### config.mk
export PLATFORM = ihp-sg13g2
export DESIGN_NAME = dco_freq_meter
export DESIGN_NICKNAME = d
export VERILOG_FILES = /design/src/rtl/dco_freq_meter.sv
export SDC_FILE = /design/constraint.sdc
export NUM_CORES = 1
export LEC_CHECK = 0
export ABC_AREA = 1
export BUFFER_PORTS_ARGS = -buffer_cell sg13g2_buf_2
export CAP_MARGIN = 5
export CELL_PAD_IN_SITES_DETAIL_PLACEMENT = 1
export CELL_PAD_IN_SITES_GLOBAL_PLACEMENT = 1
export CORE_AREA = 18 18 101 104
export CTS_CLUSTER_DIAMETER = 200
export CTS_CLUSTER_SIZE = 7
export DETAILED_ROUTE_END_ITERATION = 10
export DIE_AREA = 0 0 119 122
export PLACE_DENSITY = 0.83
export SETUP_SLACK_MARGIN = 0.2
export SYNTH_ARGS = -nofsm -noshare
export SYNTH_HDL_FRONTEND = slang
export SYNTH_SLANG_ARGS = --single-unit
export TNS_END_PERCENT = 1
### constraint.sdc
create_clock -name clk -period 1.15 [get_ports clk]
set_input_delay 0.0575 -clock clk [delete_from_list [all_inputs] [get_ports clk]]
set_output_delay 0.0575 -clock clk [all_outputs]
set_load 0.03 [all_outputs]
### src/rtl/dco_freq_meter.sv
// DCO frequency meter: measures the half-period of a square wave coming from a
// DCO and recovers its control code. Edges are counted in clk cycles. Repeated
// identical measurements declare lock, and a silent input raises no_signal.
module dco_freq_meter #(
  parameter int CNT_W    = 8,
  parameter int LOCK_CNT = 4,
  parameter int TIMEOUT  = 255
) (
  input  logic       clk,
  input  logic       rst_n,
  input  logic       ena,
  input  logic       sig_in,
  output logic [7:0] code,
  output logic       code_valid,
  output logic       locked,
  output logic       no_signal,
  output logic       err,
  output logic [1:0] state_dbg
);

  typedef enum logic [1:0] {
    IDLE   = 2'd0,
    TRACK  = 2'd1,
    LOCKED = 2'd2
  } state_t;

  localparam int              MW       = $clog2(LOCK_CNT + 1);
  localparam logic [CNT_W-1:0] CNT_MAX = '1;
  localparam logic [CNT_W-1:0] TO_VAL  = CNT_W'(TIMEOUT);
  localparam logic [CNT_W-1:0] LEN_DEF = CNT_W'(51);
  localparam logic [MW-1:0]    LOCK_V  = MW'(LOCK_CNT);

  state_t           state;
  logic             sync1, sync2, prev;
  logic             edge_p;
  logic [CNT_W-1:0] cnt;
  logic [CNT_W-1:0] prev_len;
  logic [MW-1:0]    match_cnt;
  logic [MW-1:0]    match_next;
  logic             len_legal;
  logic [7:0]       len_code;

  // Any transition of the synchronized input is one edge pulse.
  assign edge_p    = sync2 ^ prev;
  assign state_dbg = state;

  // Map the length of the half-period that just ended to a DCO code.
  // Lengths 4..11 select one code bit and 51 is the default (all-zero) rate.
  always_comb begin
    len_legal = 1'b0;
    len_code  = 8'h00;
    for (int i = 0; i < 8; i++) begin
      if (cnt == CNT_W'(i + 4)) begin
        len_legal = 1'b1;
        len_code  = 8'(1 << i);
      end
    end
    if (cnt == LEN_DEF) begin
      len_legal = 1'b1;
      len_code  = 8'h00;
    end
  end

  // Run length of identical legal measurements, including the one completing now.
  always_comb begin
    if (cnt == prev_len) begin
      match_next = (match_cnt >= LOCK_V) ? LOCK_V : match_cnt + MW'(1);
    end else begin
      match_next = MW'(1);
    end
  end

  // Synchronizer, half-period counter, and the measurement FSM with its outputs.
  always_ff @(posedge clk or negedge rst_n) begin
    if (!rst_n) begin
      sync1      <= 1'b0;
      sync2      <= 1'b0;
      prev       <= 1'b0;
      cnt        <= '0;
      prev_len   <= '0;
      match_cnt  <= '0;
      state      <= IDLE;
      code       <= 8'h00;
      code_valid <= 1'b0;
      locked     <= 1'b0;
      no_signal  <= 1'b0;
      err        <= 1'b0;
    end else begin
      sync1 <= sig_in;
      sync2 <= sync1;
      prev  <= sync2;
      err   <= 1'b0;
      if (!ena) begin
        // Disabled: forget the measurement and keep code / no_signal as they are.
        state      <= IDLE;
        cnt        <= '0;
        match_cnt  <= '0;
        locked     <= 1'b0;
        code_valid <= 1'b0;
      end else begin
        if (edge_p) begin
          cnt <= CNT_W'(1);
        end else if (cnt != CNT_MAX) begin
          cnt <= cnt + CNT_W'(1);
        end
        case (state)
          IDLE: begin
            // The first edge only starts the count; no measurement exists yet.
            if (edge_p) begin
              state     <= TRACK;
              no_signal <= 1'b0;
            end
          end
          TRACK, LOCKED: begin
            // An edge wins over a timeout that lands in the same cycle.
            if (edge_p) begin
              if (len_legal) begin
                code       <= len_code;
                code_valid <= 1'b1;
                prev_len   <= cnt;
                match_cnt  <= match_next;
                if (match_next == LOCK_V) begin
                  state  <= LOCKED;
                  locked <= 1'b1;
                end else begin
                  state  <= TRACK;
                  locked <= 1'b0;
                end
              end else begin
                err        <= 1'b1;
                code_valid <= 1'b0;
                match_cnt  <= '0;
                state      <= TRACK;
                locked     <= 1'b0;
              end
            end else if (cnt == TO_VAL) begin
              state      <= IDLE;
              no_signal  <= 1'b1;
              code_valid <= 1'b0;
              locked     <= 1'b0;
              match_cnt  <= '0;
            end
          end
          default: state <= IDLE;
        endcase
      end
    end
  end

endmodule
Yosys cells after proc, flatten, opt, wreduce, memory -nomap -nowiden. Index checks and enable logic that the tools add are counted.

Add/subtract/negate cells: 2. Multipliers: 0. Div/mod/pow operators: 0. Magnitude comparators: 1. Equality and inequality tests: 23. Shift-type cells: 0. Mux-type cells: 53. Bitwise operators: 1. Reduce and logical (&&, ||, !) cells: 7.

Operators by type and width (number): $mux 8 (11); $eq 8x3->1 const B (4); $eq 8x4->1 const B (4); $mux 1 (27); $mux 3 (7); $mux 2 (6); $add 8x1->8 const B (1); $eq 8x6->1 const B (1); $eq 8x8->1 (1); $eq 8x8->1 const B (1); $ne 8x8->1 const B (1); $ne 2x2->1 const B (3); $ne 3x1->1 const B (2); $reduce_and 5->1 (1); $ne 4x4->1 const B (1); $pmux 2 s2 (1); $reduce_and 2->1 (2); $reduce_and 4->1 (1); $add 3x1->3 const B (1); $eq 3x3->1 const B (1); $ge 3x3->1 const B (1); $ne 3x3->1 const B (1); $eq 2x1->1 const B (1); $eq 2x2->1 const B (1); 6 further kinds (6).

Flip-flop bits (word level): 36. Latch bits: 0. Memory bits (writable): 0. ROM bits: 0. Input bits: 4. Output and inout port bits: 14. Word-level logic and storage cells: 99. Memories kept: 0.

Depth between registers and ports, before layout. Gate-level depths: netlist of run 1.

Depth after elaboration: 14. Mapped depth: 11. Mapped depth without buffers: 11.

Worst setup path before layout of run 1. No wires, ideal clock.

Kind: flip-flop to flip-flop. Start: reg cnt[1]. End: reg code_valid. Setup time: 0.119 ns. Data arrival time: 0.925 ns. Required time: 1.031 ns. Setup slack: 0.106 ns. Cell stages (with the launch flop): 8. Buffers on the path: 1. Clock period less this slack: 1.044 ns. Path through: dfrbpq_1 nand2_2 nor3_2 nand4_1 buf_4 a22oi_1 inv_2 a21o_1.

Cells in the longest elaborated chain, start to end: 14. Elaborated cells between the ends (all ways): 25. Classes of those cells: eq/ne (11); mux (13); reduce/logical (1).

Ends and longest elaborated chain: start, declared (RTL line 36) `logic [CNT_W-1:0] cnt;`; start signal, assigned (RTL line 104) `cnt <= cnt + CNT_W'(1);`; $eq 8x3->1 (RTL line 53) `if (cnt == CNT_W'(i + 4)) begin`; $mux 1 (8 in a row) (RTL line 53); $mux 1 (RTL line 58) `if (cnt == LEN_DEF) begin`; $mux 1 (RTL line 117) `if (len_legal) begin`; $mux 1 (RTL line 116) `if (edge_p) begin`; $mux 1 (RTL line 106) `case (state)`; $mux 1 (RTL line 93) `if (!ena) begin`; end signal, assigned (RTL line 99) `code_valid <= 1'b0;`; end signal, assigned (RTL line 119) `code_valid <= 1'b1;`; end signal, assigned (RTL line 131) `code_valid <= 1'b0;`; end, declared (RTL line 14) `output logic code_valid,`.

Parallel ways exist; a longest one is shown, timed or not. The select of a mux whose other input is x is not followed. A chain may end at the register's enable or synchronous reset.

Final worst setup path of run 1.
Start: reg cnt[4]. End: reg match_cnt[2].

Cells in the longest elaborated chain, start to end: 14. Elaborated cells between the ends (all ways): 27. Classes of those cells: eq/ne (12); mux (14); reduce/logical (1).

Ends and longest elaborated chain: $eq 8x3->1 (RTL line 53); $mux 1 (8 in a row) (RTL line 53); $mux 1 (RTL line 58); $mux 3 (RTL line 117); $mux 3 (RTL line 116); $mux 3 (RTL line 106); $mux 3 (RTL line 93); end signal, assigned (RTL line 121) `match_cnt <= match_next;`; end, declared (RTL line 38) `logic [MW-1:0] match_cnt;`.

Parallel ways exist; a longest one is shown, timed or not. The select of a mux whose other input is x is not followed.

==> flow_summary.ini, run 1 <==
[sta]
drv_fanout = 0
worst_slew_pin_slew_ns = 0.2366
relSlewSlack_pct = 90.56
period_needed_ns = 1.179
final.period_utilization_pct = 102.5
setup_slack_ns = -0.02897
setup_tns_ns = -0.02897
rsz0062_at_grt = yes
finClkSkew_ns = 0.01227
hold_viol_final = 0
slew_viol_final = 0
fmax_mhz = 848.2
setup_viol = 1

[clock_tree]
path_clk_slew_ns = 0.05
cts_buffers = 9
cts_tree = built
clock_path_buffers = 2
htreeDepth = 3
root_buffer = buf_4
clk-insertion-delay-late_ns = 0.23
cts_sinks = 35

[floorplan]
start_util_pct = 43.97
fp.coreArea_um2 = 6866
tap_cells = 0
die_x_um = 119
die_y_um = 122
ios = 18
rows = 22
dieArea_um2 = 14520

[min_path]
holdPathStages = 3
min_path_type = in -> reg
holdPathEnd = cnt[0]
hold_start = ena

[critical_path]
r2r_slack_ns = -0.03
end_kind = flip-flop
cp.arrival_ns = 1.25
cp-start-kind = flip-flop
cp_slowest_cell = dfrbpq_2
reg2reg_to = match_cnt[2]
critPathRequiredTime_ns = 1.22
cp_common_cell = nand2_2
reg2reg_from = cnt[4]
crit_type = reg -> reg
reg2regPathDepth = 10
worst-path-buf-inv = 1
cp_max_fo = 4
path_cells = buf_1, xnor2_1, nand2_1, nor2_2, nand2_2, nor2b_2, nand2_2, nor2_2, nand2_2, o21ai_1
crit_path_max_incr_delay_ns = 0.21
crit_family = simple AND/OR/NAND/NOR gates

[grt]
grt_max_degree = 9
grt_first_pass_wirelength_um = 9669
grt_antenna_before_repair = 0
grt_overflow = 0
track_usage_pct = 6.288
grt_pass1_vias = 1497

[logic_synthesis]
ys_seq_area_share_pct = 56.79
syn_nets = 191
avgSynthCellArea_um2 = 16.15
syn_area_um2 = 3019
ys_types = 24
ys_seq_elements = 35
yosys.area.top_type = dfrbpq_1
synthCells = 187
synthTopCellsByArea = dfrbpq_1 57%, nand2_1 7.5%, o21ai_1 6.3%, inv_1 4.9%, xnor2_1 4.8%
synth_warnings = 1
netlist.area_leader.share_pct = 56.79

[routing]
avgRoutedWirePerCell_um = 25.04
dr.pass1.iters = 4
drtIter0Drc = 115
vias = 1425
wl_um = 6460
viasPerCell = 5.523
wl_metal3_um = 2439
wl_metal2_um = 3815
route.metal4.wl_um = 205
post-route-drc-count = 0
drtAntennaViolNets = 0

[layout]
layout_commonest_cell = buf_1
diodes = 0
layout_common_cells = 30 x buf_1, 28 x inv_1, 26 x dfrbpq_1
drive_gt1_share_pct = 32.56
fillers = 467
fin_nets = 259
area_growth_pct = 29.15

[flow_run]
maxCapViolations = 0

[pwr]
powerDensity_nw_per_um2 = 670.8
vdd_drop_max_mv = 5.564
leakagePower_nw = 180.5

[placed_design]
portBuffers = 17
gp_congestion = 0.4634
post-place-ws_ns = -0.1398
hpwl_um = 4068

[outcome]
violations = setup timing
status = complete, but fails checks
-- cell families after synthesis --
logic type	Yosys count	share of synthesized area (%)
and+or+nand+nor	71	18.93
xor gates and xnor gates	11	5.289
buffers and inverters	34	7.692
DFF	35	56.79
AOI/OAI and AO/OA	36	11.30
-- cells in the mapped netlist --
cell / number
nand3_1: 9
nor3_1: 1
inv_4: 1
buf_8: 1
nand4_1: 1
nor3_2: 1
inv_1: 27
a221oi_1: 1
dfrbpq_1: 35
inv_2: 3
and2_1: 2
xor2_1: 1
xnor2_1: 10
a21o_1: 2
buf_4: 2
nor2_1: 17
nor2_2: 1
nand2_2: 2
nand2b_1: 2
nand2_1: 31
o21ai_1: 21
nor2b_1: 4
a21oi_1: 11
a22oi_1: 1
-- sequential cells by signal, summed over array words and instances, names as in the netlist --
name,count
no_signal,1
prev,1
err,1
code_valid,1
match_cnt,3
sync1,1
sync2,1
cnt,8
state_dbg,2
prev_len,8
code,8
-- timing repair --
item	in CTS	in global routing
gates cloned	0	0
pin swaps	6	9
resized for setup	31	27
endpoints found under the hold margin	1	0
hold buffers	1	0
setup endpoints to repair	31	30
setup buffers	16	4
-- power by group --
group          switching, W  internal (W)
logic              0.000181      0.000108
clock network      0.000299      0.000300
registers         0.0000276       0.00170
-- through the flow --
step	total power (W)	util, %	cell area (µm²)	hold slack (ns)	instances
2_1_floorplan	0.001890	-	3019	0.08973	187
3_3_place_gp	0.001985	48.07	3300	0.1495	222
3_5_place_dp	0.001994	48.18	3308	0.1514	223
4_1_cts	0.002596	54.62	3750	0.03357	254
5_1_grt	0.002715	56.79	3899	0.03024	258
6_report	0.002616	56.79	3899	0.03220	258
-- worst reg2reg max path, stage delays in order, from the launching register on --
cell and delay, ns:
dfrbpq_2 0.21, buf_1 0.09, xnor2_1 0.09, nand2_1 0.08, nor2_2 0.11, nand2_2 0.08
nor2b_2 0.07, nand2_2 0.07, nor2_2 0.09, nand2_2 0.06, o21ai_1 0.08
-- how the worst max path moves through the flow --
stage / from / endpoint / slack (ns) / depth (start not counted)
5_1_grt: cnt[4] / match_cnt[2] / -0.10 / 10
3_5_place_dp: cnt[2] / prev_len[3] / -0.14 / 11
6_report: cnt[4] / match_cnt[2] / -0.03 / 10
3_3_place_gp: cnt[4] / match_cnt[1] / 0.02 / 10
4_1_cts: prev / prev_len[1] / 0.06 / 9
2_1_floorplan: cnt[1] / code_valid / 0.11 / 7
-- layout make-up --
type,instances,area (µm²),area share (%)
Timing Repair Buffer,60,642.3,16.47
Multi-Input combinational cell,118,1174,30.11
Clock buffer,9,130.6,3.350
Sequential cell,35,1731,44.39
Clock inverter,5,27.22,0.6980
Inverter,31,194.1,4.979
-- metal layers --
metal   track usage [%]  part of all wire (%)
Metal2            17.87                    59
Metal5                0                     0
Metal4                0                   3.2
Metal3            8.620                    38
No activity file was read; power rests on OpenSTA's default activity.
==> run 2, diff against run 1 <==
--- a/config.mk
+++ b/config.mk
@@ -9,14 +9,16 @@
 export BUFFER_PORTS_ARGS = -buffer_cell sg13g2_buf_2
 export CAP_MARGIN = 5
 export CELL_PAD_IN_SITES_DETAIL_PLACEMENT = 1
-export CELL_PAD_IN_SITES_GLOBAL_PLACEMENT = 1
-export CORE_AREA = 18 18 101 104
+export CELL_PAD_IN_SITES_GLOBAL_PLACEMENT = 2
+export CORE_AREA = 18 18 109 112
 export CTS_CLUSTER_DIAMETER = 200
 export CTS_CLUSTER_SIZE = 7
 export DETAILED_ROUTE_END_ITERATION = 10
-export DIE_AREA = 0 0 119 122
+export DIE_AREA = 0 0 127 130
+export GPL_TIMING_DRIVEN = 0
 export PLACE_DENSITY = 0.83
 export SETUP_SLACK_MARGIN = 0.2
+export SLEW_MARGIN = 20
 export SYNTH_ARGS = -nofsm -noshare
 export SYNTH_HDL_FRONTEND = slang
 export SYNTH_SLANG_ARGS = --single-unit
==> flow_summary.ini, run 2 (synthesis gave the netlist of run 1 again) <==
[sta]
drv_fanout = 0
rsz0062_at_grt = yes
setup_viol = 0
worst_slew_pin_slew_ns = 0.2494
slew_viol_final = 0
period_needed_ns = 1.150
hold_slack_ns = 0.06382
setup_tns_ns = 0
final.period_utilization_pct = 99.97
relSlewSlack_pct = 90.05
fmax_mhz = 869.9
finClkSkew_ns = 0.005333
hold_viol_final = 0

[grt]
grt_antenna_before_repair = 0
grt_pass1_vias = 1479
grt_overflow = 0
grt_first_pass_wirelength_um = 9208
grt_max_degree = 9
track_usage_pct = 5.253

[critical_path]
cp-start-kind = flip-flop
cp_max_fo = 3
cp.arrival_ns = 1.27
end_kind = flip-flop
crit_type = reg -> reg
critPathRequiredTime_ns = 1.27

[layout]
layout_common_cells = 28 x inv_1, 27 x buf_1, 26 x nand2_1, 26 x dfrbpq_1
final_area_um2 = 3821
area_growth_pct = 26.56
seq_area_um2 = 1731
diodes = 0
fillers = 593
layout_commonest_cell = inv_1
reg_top3 = cnt: 8 flops, code: 8 flops, prev_len: 8 flops
instances_no_fill = 254
multi_input_area_um2 = 1136
drive_gt1_share_pct = 29.13
utilization_pct = 46.43
fin_nets = 255

[placed_design]
gp_congestion = 0.4628
hpwl_um = 3892
dp_cells = 213
post_dp_cell_area_um2 = 3239
portBuffers = 17

[pwr]
switching_share_pct = 19.26
p_clk_share_pct = 23.2
vdd_drop_max_mv = 3.610
leakagePower_nw = 269.9
powerDensity_nw_per_um2 = 679.9
pwr-share-seq_pct = 66.4
switchingPower_w = 0.0005003
combPwrFrac_pct = 10.4
power.internal_w = 0.002097

[floorplan]
die_x_um = 127
rows = 24
ios = 18
tap_cells = 0
dieArea_um2 = 16510
start_util_pct = 36.68
die_y_um = 130
fp.coreArea_um2 = 8230

[clock_tree]
htreeDepth = 3
clock_path_buffers = 2
root_buffer = buf_4
cts_buffers = 9
cts_sinks = 35
clk-insertion-delay-late_ns = 0.23
cts_tree = built
path_clk_slew_ns = 0.04

[routing]
avgRoutedWirePerCell_um = 22.87
wl_um = 5810
vias = 1377
viasPerCell = 5.421
drtIter0Drc = 68
dr.pass1.iters = 4
post-route-drc-count = 0
drtAntennaViolNets = 0

[flow_run]
maxCapViolations = 0

[outcome]
status = finished clean

[min_path]
min_path_type = in -> reg
-- run 2: cell types whose count changed in the layout (fill, tap and decap cells not counted), sizes merged --
cell / change
buf: -4
-- run 2: layout make-up --
| type | count | area share, % |
|---|---|---|
| sequential | 35 | 45.30 |
| buffer | 3 | 1.947 |
| clock inverter | 5 | 0.7123 |
| multi-input combinational | 118 | 29.72 |
| clock buffer | 9 | 3.419 |
| timing repair buffer | 53 | 13.91 |
| inverter | 31 | 4.986 |
-- run 2: routing by layer --
| metal | up-vias | track usage [%] | part of all wire [%] | wire length (µm) |
|---|---|---|---|---|
| Metal5 | - | 0 | 0 | 0 |
| Metal4 | 0 | 0 | 1.5 | 90 |
| Metal3 | 14 | 7.882 | 43 | 2516 |
| Metal2 | 613 | 13.74 | 55 | 3203 |
| Metal1 | 750 | - | - | - |
-- run 2: power groups by stage --
| stage | logic [W] | registers (W) | clock network, W |
|---|---|---|---|
| 3_5_place_dp | 0.000240 | 0.00174 | 0 |
| 5_1_grt | 0.000301 | 0.00173 | 0.000677 |
| 4_1_cts | 0.000266 | 0.00173 | 0.000620 |
| 3_3_place_gp | 0.000232 | 0.00174 | 0 |
| 6_report | 0.000270 | 0.00173 | 0.000602 |
| 2_1_floorplan | 0.000100 | 0.00179 | 0 |
-- run 2: worst paths after layout --
| check | depth (start not counted) | slack (ns) | startpoint | endpoint |
|---|---|---|---|---|
| worst max register to register | 8 | 0.0004 | cnt[1] | code_valid |
| worst min register to register | 0 | 0.20 | sync1 | sync2 |
| min in group asynchronous | 2 | 0.13 | rst_n | match_cnt[2] |
| worst min-delay path | 3 | 0.06 | ena | cnt[0] |
| worst max-delay path | 8 | 0.0004 | cnt[1] | code_valid |
| max in group asynchronous | 4 | 0.45 | rst_n | code[6] |
-- run 2: worst max-delay path, cell delays in order (launching register included) --
cell	delay (ns)
dfrbpq_2	0.19
nand2_2	0.06
buf_2	0.09
nor3_2	0.11
nand4_1	0.14
buf_4	0.12
a22oi_1	0.15
inv_2	0.07
a21o_1	0.11
-- run 2: through the flow --
| step | setup slack, ns | total power (W) |
|---|---|---|
| floorplan | 0.1060 | 0.001890 |
| global placement | -0.04720 | 0.001974 |
| detailed placement | -0.3808 | 0.001985 |
| CTS | 0.03952 | 0.002612 |
| global route | -0.09829 | 0.002709 |
| finish | 0.0003787 | 0.002598 |
-- run 2: timing repair --
item	CTS	global route
hold buffers	1	0
gates resized for setup	33	11
setup buffers	24	2
setup endpoints to repair	28	32
hold endpoints to repair	1	0
pin swaps	7	5
==> run 3, diff against run 2 <==
--- a/config.mk
+++ b/config.mk
@@ -11,6 +11,7 @@
 export CELL_PAD_IN_SITES_DETAIL_PLACEMENT = 1
 export CELL_PAD_IN_SITES_GLOBAL_PLACEMENT = 2
 export CORE_AREA = 18 18 109 112
+export CTS_BUF_LIST = sg13g2_buf_4 sg13g2_buf_8 sg13g2_buf_16
 export CTS_CLUSTER_DIAMETER = 200
 export CTS_CLUSTER_SIZE = 7
 export DETAILED_ROUTE_END_ITERATION = 10
==> constraint.sdc (replaced) <==
create_clock -name clk -period 1.15 [get_ports clk]
set_input_delay 0.0575 -clock clk [delete_from_list [all_inputs] [get_ports clk]]
set_output_delay 0.0575 -clock clk [all_outputs]
set_load 0.1 [all_outputs]
==> flow_summary.ini, run 3 (synthesis gave the netlist of run 1 again) <==
[routing]
route.metal4.wl_um = 75
viasPerCell = 5.372
dr.pass1.iters = 4
post-route-drc-count = 0
drtAntennaViolNets = 0
wl_metal2_um = 2993
wl_um = 5513
vias = 1359
avgRoutedWirePerCell_um = 21.79
drtIter0Drc = 59
wl_metal3_um = 2444

[layout]
utilization_pct = 46.67
diodes = 0
drive_gt1_share_pct = 33.60
seq_area_um2 = 1736
fin_nets = 252
multi_input_area_um2 = 1158
final_area_um2 = 3841
layout_commonest_cell = inv_1
area_growth_pct = 27.22
layout_common_cells = 27 x inv_1, 25 x buf_1, 23 x dfrbpq_1
fillers = 582
reg_top3 = cnt: 8 flops, code: 8 flops, prev_len: 8 flops

[clock_tree]
clk-insertion-delay-late_ns = 0.24
cts_tree = built
clock_path_buffers = 2
path_clk_slew_ns = 0.04
cts_buffers = 9
root_buffer = buf_4
htreeDepth = 3
cts_sinks = 35

[outcome]
status = finished clean

[floorplan]
fp.coreArea_um2 = 8230
dieArea_um2 = 16510
ios = 18
rows = 24
tap_cells = 0
die_x_um = 127
start_util_pct = 36.68
die_y_um = 130

[critical_path]
crit_end = code_valid
cp-start-kind = flip-flop
reg2reg_to = code_valid
reg2reg_from = cnt[1]
cp_max_fo = 3
reg2regPathDepth = 8
crit_path_max_incr_delay_ns = 0.19
r2r_slack_ns = 0.05
cp.arrival_ns = 1.22
crit_type = reg -> reg
cp_slowest_cell = dfrbpq_2
critPathRequiredTime_ns = 1.27
path_cells = nand2_2, buf_2, nor3_2, nand4_1, buf_4, a22oi_1, inv_2, a21o_1
cp-startpoint = cnt[1]
end_kind = flip-flop

[sta]
hold_viol_final = 0
rsz0062_at_grt = yes
drv_fanout = 0
setup_viol = 0
period_needed_ns = 1.099
relSlewSlack_pct = 90.30
worst_slew_pin_slew_ns = 0.2432
finClkSkew_ns = 0.01067
fmax_mhz = 910.3
slew_viol_final = 0
final.period_utilization_pct = 95.53

[pwr]
power.internal_w = 0.002109
switching_share_pct = 23.24
p_clk_share_pct = 22.3
powerDensity_nw_per_um2 = 715.2
leakagePower_nw = 271.9
pwr-share-seq_pct = 63.0
power.total_w = 0.002747
vdd_drop_max_mv = 7.208
combPwrFrac_pct = 14.7
switchingPower_w = 0.0006383

[placed_design]
hpwl_um = 3801
portBuffers = 17
gp_congestion = 0.4648
post_dp_cell_area_um2 = 3255

[grt]
grt_max_degree = 9
grt_pass1_vias = 1501
track_usage_pct = 4.988
grt_first_pass_wirelength_um = 8870
grt_antenna_before_repair = 0
grt_overflow = 0

[min_path]
min_path_type = in -> reg

[flow_run]
maxCapViolations = 0
[run 3: timing repair]
item / in CTS / in global routing
resized for setup: 29 / 21
pin swaps: 6 / 11
hold buffers: 1 / 0
endpoints found under the setup margin: 30 / 32
endpoints found under the hold margin: 1 / 0
setup buffers: 20 / 4
[run 3: worst min path at each step]
stage / from / cells after the start / slack (ns) / to
final: ena / 3 / 0.04 / cnt[0]
after global routing: ena / 3 / 0.03 / cnt[0]
after CTS: ena / 3 / 0.03 / cnt[0]
after detailed placement: sig_in / 1 / 0.15 / sync1
after global placement: sig_in / 1 / 0.15 / sync1
after floorplan: sig_in / 0 / 0.09 / sync1
[run 3: power groups by stage]
stage	combinational (W)	clock [W]	sequential [W]
5_1_grt	0.000436	0.000697	0.00173
4_1_cts	0.000395	0.000633	0.00173
6_report	0.000405	0.000613	0.00173
2_1_floorplan	0.000105	0	0.00192
3_3_place_gp	0.000367	0	0.00175
3_5_place_dp	0.000374	0	0.00175
[run 3: worst max-delay path: cells and delay by family, from the launching register on]
| family | cells | cell delay (ns) |
|---|---|---|
| AOI/OAI and AO/OA | 2 | 0.26 |
| DFF | 1 | 0.19 |
| and+or+nand+nor | 3 | 0.27 |
| buffers and inverters | 3 | 0.27 |
[run 3: layout make-up]
cell class	count	area share, %
sequential	35	45.21
multi-input combinational	118	30.14
timing repair buffer	50	12.99
inverter	31	5.102
clock buffer	9	3.401
buffer	3	2.173
clock inverter	7	0.9920
[run 3: metrics by stage]
| stage | hold slack [ns] | std cells | setup slack, ns | TNS (ns) |
|---|---|---|---|---|
| after floorplan | 0.08973 | 187 | 0.1042 | 0 |
| after global placement | 0.1489 | 204 | -0.04567 | -0.3994 |
| after detailed placement | 0.1494 | 212 | -0.3835 | -4.488 |
| after CTS | 0.02925 | 249 | 0.03805 | 0 |
| after global routing | 0.02903 | 253 | -0.05806 | -0.5156 |
| final | 0.04335 | 253 | 0.05145 | 0 |
[run 3: metal layers]
| layer | part of all wire [%] | vias to the layer above | track usage [%] |
|---|---|---|---|
| Metal4 | 1.4 | 2 | 0 |
| Metal5 | 0 | - | 0 |
| Metal1 | - | 748 | - |
| Metal2 | 54 | 587 | 12.18 |
| Metal3 | 44 | 22 | 8.166 |
